This run uses the ASAP7 PDK with modified .lib files. The gates' delay, capacitance and power values were changed, so the results differ from those of the original ASAP7. The other PDK files (.lef, .gds, wire RC) are unchanged.

File: config.mk
export PLATFORM = asap7
export DESIGN_NAME = trap_ctrl
export DESIGN_NICKNAME = d
export VERILOG_FILES = /design/src/rtl/trap_ctrl.sv
export SDC_FILE = /design/constraint.sdc
export NUM_CORES = 1
export LEC_CHECK = 0
export ABC_AREA = 1
export BUFFER_PORTS_ARGS = -buffer_cell BUFx3_ASAP7_75t_R
export CAP_MARGIN = 20
export CORE_MARGIN = 2
export CORE_UTILIZATION = 55
export CORNER = TC
export CTS_CLUSTER_DIAMETER = 15
export DETAILED_ROUTE_END_ITERATION = 8
export PLACE_DENSITY = 0.91
export SLEW_MARGIN = 10
export SYNTH_ARGS = -nofsm -noshare
export SYNTH_HDL_FRONTEND = slang
export SYNTH_SLANG_ARGS = --single-unit
export TC_NLDM_LIB_FILES = /design/modified/asap7sc7p5t_AO_RVT_TT_nldm_211120.lib /design/modified/asap7sc7p5t_INVBUF_RVT_TT_nldm_220122.lib /design/modified/asap7sc7p5t_OA_RVT_TT_nldm_211120.lib /design/modified/asap7sc7p5t_SIMPLE_RVT_TT_nldm_211120.lib /design/modified/asap7sc7p5t_SEQ_RVT_TT_nldm_220123.lib
File: constraint.sdc
# times in ps, capacitances in fF
create_clock -name clk_i -period 420 [get_ports clk_i]
set_input_delay 84 -clock clk_i [delete_from_list [all_inputs] [get_ports clk_i]]
set_output_delay 84 -clock clk_i [all_outputs]
set_load 1 [all_outputs]
File: src/rtl/trap_ctrl.sv
// Machine-mode trap controller: arbitrates exceptions and M-mode interrupts, sequences the
// flush/redirect handshake, and owns mstatus trap fields, mepc, mcause, mtval and privilege.
module trap_ctrl #(
  parameter int unsigned XLEN = 64
) (
  input  logic            clk_i,
  input  logic            rst_i,
  input  logic            commit_valid_i,
  input  logic [XLEN-1:0] commit_pc_i,
  input  logic            ex_valid_i,
  input  logic [XLEN-1:0] ex_cause_i,
  input  logic [XLEN-1:0] ex_tval_i,
  input  logic            mret_i,
  input  logic            wfi_i,
  input  logic            irq_msi_i,
  input  logic            irq_mti_i,
  input  logic            irq_mei_i,
  input  logic [XLEN-1:0] mie_i,
  input  logic [XLEN-1:0] mtvec_i,
  input  logic            csr_we_i,
  input  logic [11:0]     csr_addr_i,
  input  logic [XLEN-1:0] csr_wdata_i,
  output logic [XLEN-1:0] csr_rdata_o,
  output logic            flush_o,
  input  logic            flush_ack_i,
  output logic            redirect_valid_o,
  output logic [XLEN-1:0] redirect_pc_o,
  output logic            trap_o,
  output logic            stall_o,
  output logic [1:0]      priv_o
);

  typedef enum logic [1:0] {StRun, StDrain, StRedirect, StSleep} state_e;

  localparam logic [1:0]  PrivU       = 2'b00;
  localparam logic [1:0]  PrivM       = 2'b11;
  localparam logic [11:0] AddrMstatus = 12'h300;
  localparam logic [11:0] AddrMepc    = 12'h341;
  localparam logic [11:0] AddrMcause  = 12'h342;
  localparam logic [11:0] AddrMtval   = 12'h343;
  localparam logic [11:0] AddrMip     = 12'h344;

  state_e          state_q, state_d;
  logic [1:0]      priv_q, priv_d, mpp_q, mpp_d;
  logic            mie_q, mie_d, mpie_q, mpie_d;
  logic [XLEN-1:0] mepc_q, mepc_d, mcause_q, mcause_d, mtval_q, mtval_d;
  logic            pend_trap_q, pend_trap_d, pend_irq_q, pend_irq_d;
  logic [XLEN-1:0] pend_cause_q, pend_cause_d, pend_epc_q, pend_epc_d;
  logic [XLEN-1:0] pend_tval_q, pend_tval_d;
  logic            flush_q, flush_d, stall_q, stall_d;
  logic            redirect_valid_q, redirect_valid_d, trap_q, trap_d;
  logic [XLEN-1:0] redirect_pc_q, redirect_pc_d;

  logic [XLEN-1:0] mip, pend, mstatus, trap_base, trap_target;
  logic            irq_take;
  logic [3:0]      irq_code;

  assign mip      = XLEN'({irq_mei_i, 3'b000, irq_mti_i, 3'b000, irq_msi_i, 3'b000});
  assign pend     = mip & mie_i;
  assign irq_take = ((priv_q == PrivU) || mie_q) && (pend != '0);
  assign mstatus  = XLEN'({mpp_q, 3'b000, mpie_q, 3'b000, mie_q, 3'b000});

  always_comb begin
    if (pend[11])     irq_code = 4'd11;
    else if (pend[3]) irq_code = 4'd3;
    else              irq_code = 4'd7;
  end

  // Vectored mode only applies to interrupts; the latched cause low bits hold the code.
  assign trap_base   = {mtvec_i[XLEN-1:2], 2'b00};
  assign trap_target = (pend_irq_q && (mtvec_i[1:0] == 2'b01)) ?
                       trap_base + (XLEN'(pend_cause_q[3:0]) << 2) : trap_base;

  always_comb begin
    case (csr_addr_i)
      AddrMstatus: csr_rdata_o = mstatus;
      AddrMepc:    csr_rdata_o = mepc_q;
      AddrMcause:  csr_rdata_o = mcause_q;
      AddrMtval:   csr_rdata_o = mtval_q;
      AddrMip:     csr_rdata_o = mip;
      default:     csr_rdata_o = '0;
    endcase
  end

  always_comb begin
    state_d          = state_q;
    priv_d           = priv_q;
    mpp_d            = mpp_q;
    mie_d            = mie_q;
    mpie_d           = mpie_q;
    mepc_d           = mepc_q;
    mcause_d         = mcause_q;
    mtval_d          = mtval_q;
    pend_trap_d      = pend_trap_q;
    pend_irq_d       = pend_irq_q;
    pend_cause_d     = pend_cause_q;
    pend_epc_d       = pend_epc_q;
    pend_tval_d      = pend_tval_q;
    flush_d          = 1'b0;
    stall_d          = 1'b0;
    redirect_valid_d = 1'b0;
    redirect_pc_d    = '0;
    trap_d           = 1'b0;

    case (state_q)
      StRun: begin
        if (commit_valid_i && (irq_take || ex_valid_i || mret_i)) begin
          state_d     = StDrain;
          flush_d     = 1'b1;
          stall_d     = 1'b1;
          pend_trap_d = irq_take || ex_valid_i;
          pend_irq_d  = irq_take;
          pend_epc_d  = commit_pc_i;
          if (irq_take) begin
            pend_cause_d = {1'b1, (XLEN-1)'(irq_code)};
            pend_tval_d  = '0;
          end else begin
            pend_cause_d = ex_cause_i;
            pend_tval_d  = ex_tval_i;
          end
        end else if (commit_valid_i && wfi_i) begin
          state_d = StSleep;
          stall_d = 1'b1;
        end else if (csr_we_i) begin
          case (csr_addr_i)
            AddrMstatus: begin
              mie_d  = csr_wdata_i[3];
              mpie_d = csr_wdata_i[7];
              mpp_d  = (csr_wdata_i[12:11] == 2'b10) ? PrivU : csr_wdata_i[12:11];
            end
            AddrMepc:   mepc_d   = {csr_wdata_i[XLEN-1:2], 2'b00};
            AddrMcause: mcause_d = csr_wdata_i;
            AddrMtval:  mtval_d  = csr_wdata_i;
            default: ;
          endcase
        end
      end
      StDrain: begin
        stall_d = 1'b1;
        if (flush_ack_i) begin
          state_d          = StRedirect;
          redirect_valid_d = 1'b1;
          redirect_pc_d    = pend_trap_q ? trap_target : mepc_q;
          trap_d           = pend_trap_q;
        end else begin
          flush_d = 1'b1;
        end
      end
      StRedirect: begin
        state_d = StRun;
        if (pend_trap_q) begin
          mepc_d   = {pend_epc_q[XLEN-1:2], 2'b00};
          mcause_d = pend_cause_q;
          mtval_d  = pend_tval_q;
          mpie_d   = mie_q;
          mie_d    = 1'b0;
          mpp_d    = priv_q;
          priv_d   = PrivM;
        end else begin
          mie_d  = mpie_q;
          mpie_d = 1'b1;
          priv_d = mpp_q;
          mpp_d  = PrivU;
        end
      end
      StSleep: begin
        // Wake on any pending line; whether it traps is decided back in RUN.
        if (pend != '0) begin
          state_d = StRun;
        end else begin
          stall_d = 1'b1;
        end
      end
      default: state_d = StRun;
    endcase
  end

  always_ff @(posedge clk_i) begin
    if (rst_i) begin
      state_q          <= StRun;
      priv_q           <= PrivM;
      mpp_q            <= PrivU;
      mie_q            <= 1'b0;
      mpie_q           <= 1'b0;
      mepc_q           <= '0;
      mcause_q         <= '0;
      mtval_q          <= '0;
      pend_trap_q      <= 1'b0;
      pend_irq_q       <= 1'b0;
      pend_cause_q     <= '0;
      pend_epc_q       <= '0;
      pend_tval_q      <= '0;
      flush_q          <= 1'b0;
      stall_q          <= 1'b0;
      redirect_valid_q <= 1'b0;
      redirect_pc_q    <= '0;
      trap_q           <= 1'b0;
    end else begin
      state_q          <= state_d;
      priv_q           <= priv_d;
      mpp_q            <= mpp_d;
      mie_q            <= mie_d;
      mpie_q           <= mpie_d;
      mepc_q           <= mepc_d;
      mcause_q         <= mcause_d;
      mtval_q          <= mtval_d;
      pend_trap_q      <= pend_trap_d;
      pend_irq_q       <= pend_irq_d;
      pend_cause_q     <= pend_cause_d;
      pend_epc_q       <= pend_epc_d;
      pend_tval_q      <= pend_tval_d;
      flush_q          <= flush_d;
      stall_q          <= stall_d;
      redirect_valid_q <= redirect_valid_d;
      redirect_pc_q    <= redirect_pc_d;
      trap_q           <= trap_d;
    end
  end

  assign flush_o          = flush_q;
  assign stall_o          = stall_q;
  assign redirect_valid_o = redirect_valid_q;
  assign redirect_pc_o    = redirect_pc_q;
  assign trap_o           = trap_q;
  assign priv_o           = priv_q;

endmodule

File: asap7_excerpts/config.mk
# From asap7/config.mk (excerpt)
# A value set with ?= is a default, which the design's own settings replace.
export DONT_USE_CELLS          = *x1p*_ASAP7* *xp*_ASAP7*
export DONT_USE_CELLS          += SDF* ICG*
export IO_PLACER_H             ?= M4
export IO_PLACER_V             ?= M5
export PLACE_DENSITY ?= 0.60
export MIN_ROUTING_LAYER       ?= M2
export MIN_CLK_ROUTING_LAYER   ?= M4
export MAX_ROUTING_LAYER       ?= M7
File: asap7_excerpts/tech.lef
# From asap7/lef/asap7_tech_1x_201209.lef (excerpt)
LAYER M2
  TYPE ROUTING ;
  DIRECTION HORIZONTAL ;
  WIDTH 0.018 ;
  PITCH 0.045 0.036 ;
END M2
LAYER M3
  TYPE ROUTING ;
  DIRECTION VERTICAL ;
  PITCH 0.036 ;
  WIDTH 0.018 ;
END M3
LAYER M4
  TYPE ROUTING ;
  DIRECTION HORIZONTAL ;
  PITCH 0.048 ;
  WIDTH 0.024 ;
END M4
LAYER M5
  TYPE ROUTING ;
  DIRECTION VERTICAL ;
  PITCH 0.048 ;
  WIDTH 0.024 ;
END M5
LAYER M6
  TYPE ROUTING ;
  DIRECTION HORIZONTAL ;
  PITCH 0.064 ;
  WIDTH 0.032 ;
END M6
LAYER M7
  TYPE ROUTING ;
  DIRECTION VERTICAL ;
  PITCH 0.064 ;
  WIDTH 0.032 ;
  TYPE ROUTING ;
  DIRECTION VERTICAL ;
END M7
# From asap7/lef/asap7sc7p5t_28_R_1x_220121a.lef (excerpt)
SITE asap7sc7p5t
  CLASS CORE ;
  SIZE 0.054 BY 0.270 ;
END asap7sc7p5t
File: asap7_excerpts/setRC.tcl
# From asap7/setRC.tcl (excerpt)
# kohm/um and fF/um, for estimates until the routed wires are extracted.
set_layer_rc -layer M2 -resistance 4.62311E-02 -capacitance 1.84542E-01
set_layer_rc -layer M3 -resistance 3.63251E-02 -capacitance 1.53955E-01
set_layer_rc -layer M4 -resistance 2.03083E-02 -capacitance 1.89434E-01
set_layer_rc -layer M5 -resistance 1.93005E-02 -capacitance 1.71593E-01
set_layer_rc -layer M6 -resistance 1.18619E-02 -capacitance 1.76146E-01
set_layer_rc -layer M7 -resistance 1.25311E-02 -capacitance 1.47030E-01
set_wire_rc -signal -resistance 3.23151E-02 -capacitance 1.73323E-01
set_wire_rc -clock -resistance 5.13971E-02 -capacitance 1.44549E-01
File: asap7_excerpts/modified/cells.lib
/* modified .lib: these are not the original PDK's values */
/* Excerpt of the modified library that the flow read. Cells: for some kinds of gate, the type with
   the most instances after synthesis of run 1. It also covers part of the worst setup path after
   synthesis of run 1. Some of that path's arcs have their delay table, with only the index points
   near the path's slews and loads. Of an arc's conditions, only those that set its delay on the
   path are kept. Further tables are examples, with their first few index points only. Units and
   nominal conditions, the same in each file, are given once. Other cells, attributes and tables are
   omitted. */
/* /design/modified/asap7sc7p5t_AO_RVT_TT_nldm_211120.lib (modified) */
library (asap7sc7p5t_AO_RVT_TT_nldm_211120) {
  delay_model : table_lookup;
  capacitive_load_unit (1,ff);
  leakage_power_unit : "1pW";
  time_unit : "1ps";
  voltage_unit : "1V";
  nom_voltage : 0.7;
  lu_table_template (delay_template_7x7_x1) {
    variable_1 : input_net_transition;
    variable_2 : total_output_net_capacitance;
  }
  cell (AO21x1_ASAP7_75t_R) {
    area : 0.08748;
    leakage_power () {
      value : 72.7998;
    }
    pin (Y) {
      direction : output;
      function : "(A1 * A2) + (B)";
    }
    pin (A1) {
      direction : input;
      capacitance : 0.472621;
      rise_capacitance : 0.472621;
      fall_capacitance : 0.465357;
    }
    pin (A2) {
      direction : input;
      capacitance : 0.484517;
      rise_capacitance : 0.484517;
      fall_capacitance : 0.484168;
    }
    pin (B) {
      direction : input;
      capacitance : 0.485126;
      rise_capacitance : 0.479833;
      fall_capacitance : 0.485126;
    }
  }
  cell (AO221x1_ASAP7_75t_R) {
    area : 0.1458;
    pin (Y) {
      direction : output;
      function : "(A1 * A2) + (B1 * B2) + (C)";
      timing () {
        related_pin : "B2";
        timing_sense : positive_unate;
        timing_type : combinational;
        when : "(A1 * !A2 * B1 * !C)";
        cell_rise (delay_template_7x7_x1) {
          index_1 ("20, 40, 80");
          index_2 ("0.72, 1.44, 2.88");
          values ( \
            "20.7339, 23.6809, 28.7938", \
            "23.837, 26.8511, 32.0088", \
            "28.5855, 31.6946, 36.9677" \
          );
        }
      }
    }
    pin (A1) {
      direction : input;
      capacitance : 0.401123;
      rise_capacitance : 0.395183;
      fall_capacitance : 0.401123;
    }
    pin (A2) {
      direction : input;
      capacitance : 0.371965;
      rise_capacitance : 0.370083;
      fall_capacitance : 0.371965;
    }
    pin (B1) {
      direction : input;
      capacitance : 0.440161;
      rise_capacitance : 0.439998;
      fall_capacitance : 0.440161;
    }
    pin (B2) {
      direction : input;
      capacitance : 0.412211;
      rise_capacitance : 0.412211;
      fall_capacitance : 0.407494;
    }
    pin (C) {
      direction : input;
      capacitance : 0.409409;
      rise_capacitance : 0.403964;
      fall_capacitance : 0.409409;
    }
  }
}
/* /design/modified/asap7sc7p5t_INVBUF_RVT_TT_nldm_220122.lib (modified) */
library (asap7sc7p5t_INVBUF_RVT_TT_nldm_211120) {
  lu_table_template (delay_template_7x7_x1) {
    variable_1 : input_net_transition;
    variable_2 : total_output_net_capacitance;
  }
  cell (BUFx2_ASAP7_75t_R) {
    area : 0.0729;
    leakage_power () {
      value : 106.412;
    }
    pin (Y) {
      direction : output;
      function : "A";
      timing () {
        related_pin : "A";
        timing_sense : positive_unate;
        timing_type : combinational;
        cell_rise (delay_template_7x7_x1) {
          index_1 ("5, 10, 20, 40");
          index_2 ("1.44, 2.88, 5.76");
          values ( \
            "17.9961, 21.5194, 27.8686", \
            "19.8851, 23.3345, 29.7999", \
            "23.3181, 26.7908, 33.1119", \
            "29.0106, 32.592, 38.979" \
          );
        }
      }
    }
    pin (A) {
      direction : input;
      capacitance : 0.550307;
      rise_capacitance : 0.550307;
      fall_capacitance : 0.550257;
    }
  }
  cell (INVx1_ASAP7_75t_R) {
    area : 0.04374;
    leakage_power () {
      value : 35.2996;
    }
    pin (Y) {
      direction : output;
      function : "!A";
      timing () {
        related_pin : "A";
        timing_sense : negative_unate;
        timing_type : combinational;
        cell_rise (delay_template_7x7_x1) {
          index_1 ("5, 10, 20, 40, 80");
          index_2 ("0.72, 1.44, 2.88, 5.76");
          values ( \
            "5.31851, 7.57776, 11.9931, 20.7712", \
            "6.69851, 8.94424, 13.3309, 22.1283", \
            "8.92676, 11.7568, 16.2967, 24.9923", \
            "12.0812, 15.9379, 21.7418, 30.7707", \
            "16.2345, 21.6549, 29.8303, 41.8261" \
          );
        }
      }
    }
    pin (A) {
      direction : input;
      capacitance : 0.675722;
      rise_capacitance : 0.675722;
      fall_capacitance : 0.675415;
    }
  }
}
/* /design/modified/asap7sc7p5t_OA_RVT_TT_nldm_211120.lib (modified) */
library (asap7sc7p5t_OA_RVT_TT_nldm_211120) {
  lu_table_template (delay_template_7x7_x1) {
    variable_1 : input_net_transition;
    variable_2 : total_output_net_capacitance;
  }
  cell (OAI21x1_ASAP7_75t_R) {
    area : 0.11664;
    leakage_power () {
      value : 88.2536;
    }
    pin (Y) {
      direction : output;
      function : "(!A1 * !A2) + (!B)";
      timing () {
        related_pin : "A1";
        timing_sense : negative_unate;
        timing_type : combinational;
        cell_rise (delay_template_7x7_x1) {
          index_1 ("5, 10, 20");
          index_2 ("0.72, 1.44, 2.88");
          values ( \
            "8.78186, 11.2042, 16.0116", \
            "10.0713, 12.518, 17.3557", \
            "12.7459, 15.3195, 20.1742" \
          );
        }
      }
    }
    pin (A1) {
      direction : input;
      capacitance : 1.20139;
      rise_capacitance : 1.20139;
      fall_capacitance : 1.18481;
    }
    pin (A2) {
      direction : input;
      capacitance : 1.0287;
      rise_capacitance : 1.0287;
      fall_capacitance : 1.02862;
    }
    pin (B) {
      direction : input;
      capacitance : 1.35075;
      rise_capacitance : 1.34843;
      fall_capacitance : 1.35075;
    }
  }
}
/* /design/modified/asap7sc7p5t_SIMPLE_RVT_TT_nldm_211120.lib (modified) */
library (asap7sc7p5t_SIMPLE_RVT_TT_nldm_211120) {
  lu_table_template (delay_template_7x7_x1) {
    variable_1 : input_net_transition;
    variable_2 : total_output_net_capacitance;
  }
  power_lut_template (power_template_7x7_x1) {
    variable_1 : input_transition_time;
    variable_2 : total_output_net_capacitance;
  }
  cell (AND2x2_ASAP7_75t_R) {
    area : 0.08748;
    leakage_power () {
      value : 164.765;
    }
    pin (Y) {
      direction : output;
      function : "(A * B)";
      internal_power () {
        related_pin : "B";
        rise_power (power_template_7x7_x1) {
          index_1 ("5, 10, 20");
          index_2 ("1.44, 2.88");
          values ( \
            "0.304669, 0.318462", \
            "0.298784, 0.312426", \
            "0.288184, 0.296101" \
          );
        }
      }
    }
    pin (A) {
      direction : input;
      capacitance : 0.502659;
      rise_capacitance : 0.502659;
      fall_capacitance : 0.488907;
    }
    pin (B) {
      direction : input;
      capacitance : 0.547375;
      rise_capacitance : 0.547066;
      fall_capacitance : 0.547375;
    }
  }
  cell (AND4x1_ASAP7_75t_R) {
    area : 0.10206;
    pin (Y) {
      direction : output;
      function : "(A * B * C * D)";
      timing () {
        related_pin : "C";
        timing_sense : positive_unate;
        timing_type : combinational;
        cell_rise (delay_template_7x7_x1) {
          index_1 ("5, 10");
          index_2 ("1.44, 2.88");
          values ( \
            "29.6231, 35.8334", \
            "30.5253, 36.7387" \
          );
        }
      }
    }
    pin (A) {
      direction : input;
      capacitance : 0.618405;
      rise_capacitance : 0.617202;
      fall_capacitance : 0.618405;
    }
    pin (B) {
      direction : input;
      capacitance : 0.574622;
      rise_capacitance : 0.574622;
      fall_capacitance : 0.562816;
    }
    pin (C) {
      direction : input;
      capacitance : 0.571276;
      rise_capacitance : 0.571276;
      fall_capacitance : 0.557534;
    }
    pin (D) {
      direction : input;
      capacitance : 0.59049;
      rise_capacitance : 0.59049;
      fall_capacitance : 0.576994;
    }
  }
  cell (FAx1_ASAP7_75t_R) {
    area : 0.20412;
    leakage_power () {
      value : 146.41;
    }
    pin (CON) {
      direction : output;
      function : "(!A * !B) + (!A * !CI) + (!B * !CI)";
      timing () {
        related_pin : "A";
        timing_sense : negative_unate;
        timing_type : combinational;
        cell_rise (delay_template_7x7_x1) {
          index_1 ("5, 10, 20");
          index_2 ("0.72, 1.44, 2.88");
          values ( \
            "13.2119, 17.0876, 24.7965", \
            "14.3124, 18.2251, 25.9246", \
            "16.2816, 20.1894, 27.9196" \
          );
        }
      }
    }
    pin (SN) {
      direction : output;
      function : "(A * B * !CI) + (A * !B * CI) + (!A * B * CI) + (!A * !B * !CI)";
    }
    pin (A) {
      direction : input;
      capacitance : 1.77215;
      rise_capacitance : 1.76859;
      fall_capacitance : 1.77215;
    }
    pin (B) {
      direction : input;
      capacitance : 1.93681;
      rise_capacitance : 1.93598;
      fall_capacitance : 1.93681;
    }
    pin (CI) {
      direction : input;
      capacitance : 1.44963;
      rise_capacitance : 1.44753;
      fall_capacitance : 1.44963;
    }
  }
  cell (NAND2x1_ASAP7_75t_R) {
    area : 0.08748;
    leakage_power () {
      value : 55.6537;
    }
    pin (Y) {
      direction : output;
      function : "(!A) + (!B)";
    }
    pin (A) {
      direction : input;
      capacitance : 0.861459;
      rise_capacitance : 0.861459;
      fall_capacitance : 0.829955;
    }
    pin (B) {
      direction : input;
      capacitance : 0.861588;
      rise_capacitance : 0.860293;
      fall_capacitance : 0.861588;
    }
  }
  cell (NAND2x2_ASAP7_75t_R) {
    area : 0.1458;
    pin (Y) {
      direction : output;
      function : "(!A) + (!B)";
      timing () {
        related_pin : "B";
        timing_sense : negative_unate;
        timing_type : combinational;
        cell_fall (delay_template_7x7_x1) {
          index_1 ("20, 40");
          index_2 ("2.88, 5.76, 11.52, 23.04");
          values ( \
            "10.4869, 14.1261, 20.6037, 33.7385", \
            "13.4824, 18.437, 26.0129, 39.0741" \
          );
        }
      }
    }
    pin (A) {
      direction : input;
      capacitance : 1.67218;
      rise_capacitance : 1.67218;
      fall_capacitance : 1.60736;
    }
    pin (B) {
      direction : input;
      capacitance : 1.77438;
      rise_capacitance : 1.77318;
      fall_capacitance : 1.77438;
    }
  }
  cell (NOR2x1_ASAP7_75t_R) {
    area : 0.08748;
    leakage_power () {
      value : 48.4171;
    }
    pin (Y) {
      direction : output;
      function : "(!A * !B)";
      timing () {
        related_pin : "B";
        timing_sense : negative_unate;
        timing_type : combinational;
        cell_rise (delay_template_7x7_x1) {
          index_1 ("5, 10, 20");
          index_2 ("2.88, 5.76, 11.52");
          values ( \
            "12.6508, 21.0339, 37.8492", \
            "13.7793, 22.2059, 39.0411", \
            "16.2172, 24.6725, 41.4523" \
          );
        }
      }
      internal_power () {
        related_pin : "B";
        rise_power (power_template_7x7_x1) {
          index_1 ("5, 10, 20");
          index_2 ("0.72, 1.44, 2.88");
          values ( \
            "0.266855, 0.272085, 0.275843", \
            "0.258394, 0.266442, 0.268674", \
            "0.252585, 0.256873, 0.261638" \
          );
        }
      }
    }
    pin (A) {
      direction : input;
      capacitance : 0.89121;
      rise_capacitance : 0.857731;
      fall_capacitance : 0.89121;
    }
    pin (B) {
      direction : input;
      capacitance : 0.90529;
      rise_capacitance : 0.90529;
      fall_capacitance : 0.903092;
    }
  }
  cell (OR2x2_ASAP7_75t_R) {
    area : 0.08748;
    leakage_power () {
      value : 163.703;
    }
    pin (Y) {
      direction : output;
      function : "(A) + (B)";
      timing () {
        related_pin : "A";
        timing_sense : positive_unate;
        timing_type : combinational;
        cell_rise (delay_template_7x7_x1) {
          index_1 ("5, 10");
          index_2 ("1.44, 2.88, 5.76");
          values ( \
            "21.8674, 25.8548, 32.9877", \
            "23.9525, 27.9587, 35.0949" \
          );
        }
      }
    }
    pin (A) {
      direction : input;
      capacitance : 0.50165;
      rise_capacitance : 0.490503;
      fall_capacitance : 0.50165;
    }
    pin (B) {
      direction : input;
      capacitance : 0.515556;
      rise_capacitance : 0.515556;
      fall_capacitance : 0.514363;
    }
  }
  cell (TIELOx1_ASAP7_75t_R) {
    area : 0.04374;
    leakage_power () {
      value : 0.910575;
    }
    pin (L) {
      direction : output;
      function : "0";
    }
  }
  cell (XOR2x2_ASAP7_75t_R) {
    area : 0.16038;
    leakage_power () {
      value : 129.219;
    }
    pin (Y) {
      direction : output;
      function : "(A * !B) + (!A * B)";
      timing () {
        related_pin : "A";
        timing_sense : positive_unate;
        timing_type : combinational;
        when : "!B";
        cell_rise (delay_template_7x7_x1) {
          index_1 ("5, 10");
          index_2 ("1.44, 2.88");
          values ( \
            "17.47, 20.4328", \
            "18.3848, 21.3456" \
          );
        }
      }
    }
    pin (A) {
      direction : input;
      capacitance : 0.966879;
      rise_capacitance : 0.881104;
      fall_capacitance : 0.966879;
    }
    pin (B) {
      direction : input;
      capacitance : 1.02063;
      rise_capacitance : 1.02063;
      fall_capacitance : 1.01255;
    }
  }
}
/* /design/modified/asap7sc7p5t_SEQ_RVT_TT_nldm_220123.lib (modified) */
library (asap7sc7p5t_SEQ_RVT_TT_nldm_220123) {
  lu_table_template (delay_template_7x7) {
    variable_1 : input_net_transition;
    variable_2 : total_output_net_capacitance;
  }
  power_lut_template (passive_power_template_7x1) {
    variable_1 : input_transition_time;
  }
  cell (DFFHQNx1_ASAP7_75t_R) {
    area : 0.2916;
    leakage_power () {
      value : 124.058;
    }
    pin (QN) {
      direction : output;
      function : "IQN";
      timing () {
        related_pin : "CLK";
        timing_sense : non_unate;
        timing_type : rising_edge;
        cell_rise (delay_template_7x7) {
          index_1 ("5, 10, 20");
          index_2 ("0.72, 1.44");
          values ( \
            "29.0691, 32.0903", \
            "30.139, 33.1636", \
            "32.1592, 35.1846" \
          );
        }
      }
    }
    pin (CLK) {
      direction : input;
      capacitance : 0.607662;
      rise_capacitance : 0.607318;
      fall_capacitance : 0.607662;
      internal_power () {
        when : "(!D * !QN)";
        fall_power (passive_power_template_7x1) {
          index_1 ("5, 10, 20");
          values ( \
            "0.677128, 0.673078, 0.666117" \
          );
        }
      }
    }
    pin (D) {
      direction : input;
      capacitance : 0.715292;
      rise_capacitance : 0.715292;
      fall_capacitance : 0.711304;
    }
    ff (IQN,IQNN) {
      clocked_on : "CLK";
      next_state : "!D";
    }
  }
}
The following results are with the modified .lib, not the original.
## Use of the excerpt's cells after synthesis of run 1

Instances and area:

| cell | count | area of all instances (um^2) |
|---|---|---|
| INVx1 | 507 | 22.176 |
| DFFHQNx1 | 456 | 132.970 |
| AND2x2 | 406 | 35.517 |
| NOR2x1 | 307 | 26.856 |
| AO21x1 | 271 | 23.707 |
| BUFx2 | 203 | 14.799 |
| OAI21x1 | 201 | 23.445 |
| NAND2x1 | 121 | 10.585 |
| AO221x1 | 58 | 8.456 |
| XOR2x2 | 26 | 4.170 |
| NAND2x2 | 6 | 0.875 |
| AND4x1 | 5 | 0.510 |
| OR2x2 | 5 | 0.437 |
| FAx1 | 1 | 0.204 |
| TIELOx1 | 1 | 0.044 |
| types not in the excerpt (24) | 586 | 74.985 |
| all cells | 3,160 | 379.736 |

## Worst setup path after synthesis of run 1, arc by arc

OpenSTA, ideal clock, no wires.

| launch | value |
|---|---|
| path type | input to output |
| arrival at the input port | 84.0 ps |

Arcs:

| cell | arc | edges | slew at the input (ps) | fanout | load (fF) | cell delay (ps) |
|---|---|---|---|---|---|---|
| INVx1 | A to Y | fall to rise | 0.0 | 2 | 1.16 | 5.3 |
| AND4x1 | C to Y | rise to rise | 9.1 | 1 | 1.77 | 31.8 |
| NAND2x2 | B to Y | rise to fall | 21.1 | 5 | 4.62 | 12.9 |
| NOR2x1 | B to Y | fall to rise | 16.0 | 4 | 3.34 | 16.6 |
| NAND2x2 | B to Y | rise to fall | 25.3 | 10 | 7.70 | 17.6 |
| INVx1 | A to Y | fall to rise | 23.7 | 9 | 3.99 | 20.7 |
| BUFx2 | A to Y | rise to rise | 30.1 | 10 | 4.12 | 32.4 |
| AO221x1 | B2 to Y | rise to rise | 23.5 | 1 | 0.55 | 20.6 |
| BUFx2 | A to Y | rise to rise | 9.8 | 1 | 1.00 | 18.7 |

| at the end point | value |
|---|---|
| arrival | 260.6 ps |
| required time | 336.0 ps |
| slack | 75.4 ps |

The following results are with the modified .lib, not the original.
==> run_results.csv, run 1 <==
group,metric,value,unit
worst_setup_path,path_max_fanout,11,
synth,yosys_warnings,1,
power,total_power,4.67,mW
sta,worst_pin_slew,170,ps
grt,grt_max_degree,79,
cells_and_area,multi_input_area,202,um2
cts,numCtsBuffers,27,
worst_hold_path,min_path_type,"input pin to register",
cells_and_area,fin_nets,3891,
route,first_pass_iters,4,
cts,max-clock-path-buffers,3,
power,p_switching,1.16,mW
sta,finalSetupViolCount,0,
synth,avgSynthCellArea,0.120,um2
route,wl_per_cell,2.74,um
floorplan,row_count,96,
placement,dp_hpwl,8060,um
floorplan,io_pins,541,
floorplan,die_h,30.3,um
worst_setup_path,cp_num_buf_inv,4,
cells_and_area,final_cell_mix,"506 x BUFx3, 505 x INVx1, 455 x DFFHQNx1, 406 x AND2x2, 307 x NOR2x1",
placement,gp_congestion,0.622,
power,p_clk_share,32.6,%
sta,post-route-min-period,399,ps
worst_setup_path,start_kind,"input pin",
cts,path_clk_slew,19,ps
power,combPwrFrac,27.3,%
route,drt-m2-wl,3480,um
floorplan,floorplan.initialDensity,55.9,%
cts,ctsRootBufferMaster,"BUFx8",
floorplan,core-area,679,um2
sta,rsz0062_at_grt,"false",
synth,yosys_most_used_dff,"DFFHQNx1",
cells_and_area,drive_gt1_share,37.3,%
cells_and_area,antenna_cells,0,
synth,synthArstFlopShare,0,%
route,via_per_inst,7.36,
worst_setup_path,critPathSlowestCell,"BUFx3",
power,cellPowerDensity,11000,nW/um2
route,m4_length,1450,um
placement,port-buffer-count,475,
cts,ctsHtreeMaxLevel,1,
placement,pre_cts_slack,23.5,ps
job,cap_violations,0,
grt,overflow,0,
route,m3_length,4460,um
cts,cts.sinks,456,
grt,grt.total_usage,12.9,%
floorplan,chipWidth,30.3,um
sta,report.final.slew_viol_count,0,
synth,synth_area,380,um2
route,drc,0,
outcome,status,"finished clean",
synth,synth.distinct_cells,39,
power,p_leak,263,nW
sta,fin_worst_skew,12.8,ps
worst_setup_path,cpPeakStageDelay,39,ps
worst_setup_path,cp_cell_sequence,"BUFx3 -> INVx1 -> AND4x1 -> NAND2x2 -> NOR2x1 -> NAND2x1 -> BUFx3 -> OR2x2 -> NAND3x1 -> BUFx3",
route,drtIter0Drc,626,
sta,finalHoldViolCount,0,
grt,grt_pass1_wl,14800,um
worst_setup_path,required,336,ps
floorplan,die_area,917,um2
route,vias,27600,
sta,layout_setup_ws,20.9,ps
synth,ys_seq_elements,456,
worst_setup_path,arrival,315,ps
cells_and_area,fill_cells,3289,
cells_and_area,regArea,133,um2
grt,grt_pass1_vias,24800,
sta,relSlewSlack,47.0,%
worst_setup_path,worstSetupPathType,"input pin to output pin",
worst_setup_path,cp_common_cell,"BUFx3",
sta,setup_tns,0,ps
route,drt_wl_total,10300,um
worst_setup_path,cp_top_family,"simple AND/OR/NAND/NOR gates",
power,ir_drop,6660,uV
route,postRouteAntennaNets,0,
power,cell_internal_pwr,3.50,mW
cells_and_area,final_common_cell,"BUFx3",
sta,period_share,95.0,%
cells_and_area,post-route-util,62.8,%
cts,clkLatencyLatePin,110,ps
synth,syn_inst,3160,
sta,fmax,2510,MHz
synth,yosysSeqAreaShare,35.0,%
power,seqPwrFrac,40.1,%
cts,cts_tree,"built",
cells_and_area,syn2layout_area_growth,12.2,%
power,netSwitchingFraction,25.0,%
worst_setup_path,endpoint_kind,"output pin",
area by class of cell:
cell class	count	share of cell area, %
clock buffers	36	2.42
clock inverters	13	0.561
inverters	509	5.25
multi-input cells	1940	47.4
flip-flops and latches	456	31.2
well taps	241	1.65
tie cells	2	0.0205
repair buffers	547	11.5
through the flow:
step	area (um2)	hold slack, ps	instances
final	426	5.78	3744
after global routing	426	0.484	3744
after CTS	426	0.452	3742
after detailed placement	412	39.0	3672
after global placement	412	39.0	3672
after floorplan	380	37.5	3161
flip-flops by register name, indices dropped and copies added, names as in the netlist:
name              flops
mepc_q               62
mcause_q             64
redirect_pc_o        62
mpp_q                 2
pend_irq_q            1
pend_tval_q          64
mtval_q              64
mpie_q                1
mie_q                 1
pend_epc_q           62
pend_trap_q           1
state_q               2
pend_cause_q         64
redirect_valid_o      1
trap_o                1
priv_o                2
flush_o               1
stall_o               1
power groups by stage:
stage | logic [mW] | registers (mW) | clock network (mW)
floorplan | 1.13 | 1.91 | 0
global placement | 1.25 | 1.93 | 0
detailed placement | 1.26 | 1.93 | 0
CTS | 1.27 | 1.87 | 1.52
global route | 1.32 | 1.87 | 1.56
finish | 1.27 | 1.87 | 1.52
final timing paths:
path	cells past startpoint	startpoint	end	slack (ps)
worst min-delay path	3	mtvec_i[36]	redirect_pc_o[36]$_SDFF_PP0_	6
worst min register to register	1	pend_cause_q[1]$_SDFFE_PP0P_	pend_cause_q[1]$_SDFFE_PP0P_	40
worst max-delay path	10	csr_addr_i[7]	csr_rdata_o[12]	21
worst max register to register	11	mie_q$_SDFFE_PP0P_	mcause_q[20]$_SDFFE_PP0P_	83
cell usage after synthesis, types with 9 or more instances:
cell      number  area (um2)
NOR2x1       307        26.9
DFFHQNx1     456         133
AO221x1       58        8.46
NAND3x1       44        7.06
AO22x1        65        8.53
OA21x2       140        14.3
AND2x2       406        35.5
AOI21x1       89        10.4
NOR3x1        21        3.37
XOR2x2        26        4.17
INVx1        507        22.2
NOR2x2        53        7.73
BUFx12f        9        2.36
NAND2x1      121        10.6
OAI21x1      201        23.4
AO22x2        60        8.75
BUFx6f        19        2.77
BUFx2        203        14.8
AND3x1        29        2.54
BUFx3          9       0.787
AO21x1       271        23.7
timing repair:
item,CTS,global route
gates resized for setup,0,0
hold endpoints to repair,21,2
hold buffers,21,2
setup buffers,0,0
metal layers:
metal  track usage, %  part of all wire, %  vias to the layer above
M6                  0                0.039                        0
M5               6.37                  8.3                        8
M4               4.57                   14                      425
M2               28.7                   34                    14400
M7                  0                    0                        -
M1                  -                    -                    10700
M3               23.8                   44                     2015
cell families (layout without fill, tap and decap cells):
kind of cell / after synthesis / after routing / synth area share (%)
fa+ha+maj: 1 / 1 / 0.0538
other cells: 1 / 2 / 0.0115
xor+xnor: 33 / 33 / 1.39
compound gates: 904 / 904 / 26.5
simple gates: 1002 / 1002 / 25.3
buf+inv: 763 / 1105 / 11.8
flops: 456 / 456 / 35.0
worst register-to-register path, stage by stage, from the launching register on:
cell,delay (ps)
DFFHQNx1,39
INVx2,13
AO21x1,23
AOI21x1,14
AOI21x1,19
NAND2x2,12
INVx2,36
NOR2x2,28
NAND2x2,30
BUFx6f,38
AND2x2,73
NOR2x2,8
Power figures use the tool's default switching activity.
==> inputs of run 2 (changes only) <==
==> constraint.sdc (replaced) <==
# times in ps, capacitances in fF
create_clock -name clk_i -period 420 [get_ports clk_i]
set_input_delay 21 -clock clk_i [delete_from_list [all_inputs] [get_ports clk_i]]
set_output_delay 21 -clock clk_i [all_outputs]
set_load 10 [all_outputs]
The following results are with the modified .lib, not the original.
==> run 2 against run 1 <==
Effect of this change:
- worst setup slack improved by 40 ps
- power increased by 7.7%
- die area unchanged
- sequential power about the same
- highest routed layer is now M7
- worst hold slack got worse by 4.3 ps
- sequential share of layout area decreased by 4.7 points
- cell count increased by 28%
- global-route usage increased by 2.4 points
- register-to-register slack got worse by 22 ps
- first-iteration DRC count increased by 6.7%
- largest power group unchanged
- combinational power increased by 30%
- final area increased by 18%
==> run_results.csv, run 2 (synthesis results as in run 1) <==
group,metric,value,unit
cells_and_area,antenna_cells,0,
sta,setup_tns,0,ps
worst_setup_path,timing.reg2reg.setup_slack,61,ps
route,via_per_inst,7.42,
power,combPwrFrac,32.7,%
cells_and_area,syn2layout_area_growth,31.9,%
worst_setup_path,path_max_fanout,66,
route,postRouteAntennaNets,0,
route,m3_length,6600,um
worst_setup_path,reg2reg_from,"mie_q$_SDFFE_PP0P_",
power,cell_internal_pwr,3.74,mW
sta,fin_worst_skew,13.6,ps
floorplan,row_count,96,
floorplan,die_h,30.3,um
grt,grt.total_usage,15.2,%
sta,fmax,2790,MHz
route,wl_per_cell,2.82,um
cells_and_area,drive_gt1_share,51.7,%
cts,cts_setup_buffers,0,
power,p_leak,325,nW
cts,clkLatencyLatePin,110,ps
grt,grt_pass1_vias,30200,
grt,grt_max_degree,87,
floorplan,die_area,917,um2
cts,cts_hold_buf,745,
cts,post_cts_resized,0,
sta,period_share,85.4,%
cells_and_area,fin_nets,4941,
grt,overflow,0,
power,seqPwrFrac,37.2,%
cts,max-clock-path-buffers,3,
worst_setup_path,rr_endpoint,"pend_cause_q[2]$_SDFFE_PP0P_",
job,cap_violations,0,
cts,cts_tree,"built",
sta,rsz0062_at_grt,"false",
cts,path_clk_slew,21,ps
sta,relSlewSlack,23.5,%
worst_hold_path,holdCritStartpoint,"mtvec_i[44]",
grt,grt_pass1_wl,17600,um
route,m4_length,2080,um
sta,finalSetupViolCount,0,
route,drt_wl_total,13500,um
worst_setup_path,start_kind,"register",
worst_setup_path,endpoint_kind,"register",
worst_hold_path,holdPathStages,6,
route,drt-m2-wl,3820,um
power,ir_drop,6740,uV
worst_setup_path,worstSetupPathType,"register to register",
sta,worst_pin_slew,245,ps
placement,gp_congestion,0.624,
floorplan,floorplan.initialDensity,55.9,%
cts,ctsHtreeMaxLevel,1,
placement,postPlaceCellArea,411,um2
floorplan,core-area,679,um2
outcome,status,"finished clean",
cells_and_area,design_area,501,um2
placement,port-buffer-count,475,
floorplan,chipWidth,30.3,um
sta,finalHoldViolCount,0,
cells_and_area,final_cell_mix,"1082 x BUFx2, 505 x INVx1, 504 x BUFx3, 455 x DFFHQNx1, 406 x AND2x2",
power,cellPowerDensity,10000,nW/um2
cells_and_area,fill_cells,2478,
worst_setup_path,arrival,454,ps
cts,ctsRootBufferMaster,"BUFx8",
route,drc,0,
route,drtIter0Drc,668,
placement,dp_hpwl,8000,um
cts,cts.sinks,456,
worst_setup_path,reg2reg_depth,11,
cts,numCtsBuffers,27,
floorplan,io_pins,541,
route,first_pass_iters,4,
cells_and_area,final_common_cell,"BUFx2",
worst_hold_path,min_path_type,"input pin to register",
sta,post-route-min-period,359,ps
power,netSwitchingFraction,25.6,%
route,vias,35500,
worst_hold_path,hold_end,"redirect_pc_o[44]$_SDFF_PP0_",
sta,report.final.slew_viol_count,0,
power,p_clk_share,30.0,%
worst_setup_path,required,515,ps
power,p_switching,1.28,mW
==> run 2: cell types whose count changed in the layout (fill, tap and decap cells not counted), sizes merged <==
cell	previous run	this run
BUF	583	1634
CKINVDC	5	1
==> run 2: power by group through the flow <==
stage,Sequential [mW],Clock [mW],Combinational [mW]
after floorplan,1.91,0,1.14
after global placement,1.92,0,1.27
after detailed placement,1.93,0,1.28
after CTS,1.87,1.49,1.50
after global routing,1.88,1.53,1.68
final,1.87,1.51,1.65
==> run 2: worst max-delay path, cell delays in order (launching register included) <==
cell and delay, ps:
DFFHQNx1 39, INVx2 12, AO21x1 22, AOI21x1 10
BUFx2 22, AOI21x1 17, NAND2x2 13, INVx2 12
BUFx3 106, OA21x2 46, OA21x2 18, BUFx2 19
==> run 2: area by class of cell <==
type | instances | area, um2 | share of cell area [%]
multi-input combinational | 1940 | 202 | 40.3
sequential | 456 | 133 | 26.5
timing repair buffer | 1597 | 125 | 25.0
tie | 2 | 0.0875 | 0.0175
clock inverter | 9 | 1.02 | 0.204
inverter | 509 | 22.4 | 4.46
clock buffer | 37 | 10.3 | 2.06
tap | 241 | 7.03 | 1.40
==> run 2: metal layers <==
layer / part of all wire, % / vias to the layer above / GRT usage [%]
M7: 0.030 / - / 0
M6: 0.037 / 2 / 0
M5: 7.4 / 12 / 6.52
M4: 15 / 780 / 6.12
M3: 49 / 3722 / 31.1
M2: 28 / 18300 / 30.6
M1: - / 12800 / -
==> run 2: worst max path at each step <==
stage	start	end	slack [ps]	cells after the start
2_1_floorplan	csr_addr_i[7]	csr_rdata_o[12]	179	8
3_3_place_gp	csr_addr_i[7]	csr_rdata_o[32]	79	9
3_5_place_dp	csr_addr_i[10]	csr_rdata_o[32]	77	9
4_1_cts	csr_addr_i[10]	csr_rdata_o[32]	77	9
5_1_grt	mie_q$_SDFFE_PP0P_	pend_cause_q[2]$_SDFFE_PP0P_	54	11
6_report	mie_q$_SDFFE_PP0P_	pend_cause_q[2]$_SDFFE_PP0P_	61	11
==> run 2: through the flow <==
| stage | setup WS (ps) | cells | power [mW] | util [%] | hold slack (ps) |
|---|---|---|---|---|---|
| final | 61.2 | 4791 | 5.03 | 73.8 | 1.45 |
| after CTS | 76.5 | 4454 | 4.86 | 70.2 | -52.5 |
| after global routing | 54.5 | 4791 | 5.09 | 73.8 | -1.33 |
| after detailed placement | 77.2 | 3663 | 3.21 | 60.5 | 38.8 |
| after floorplan | 179 | 3161 | 3.05 | - | 24.4 |
| after global placement | 79.2 | 3663 | 3.19 | 60.5 | 39.2 |
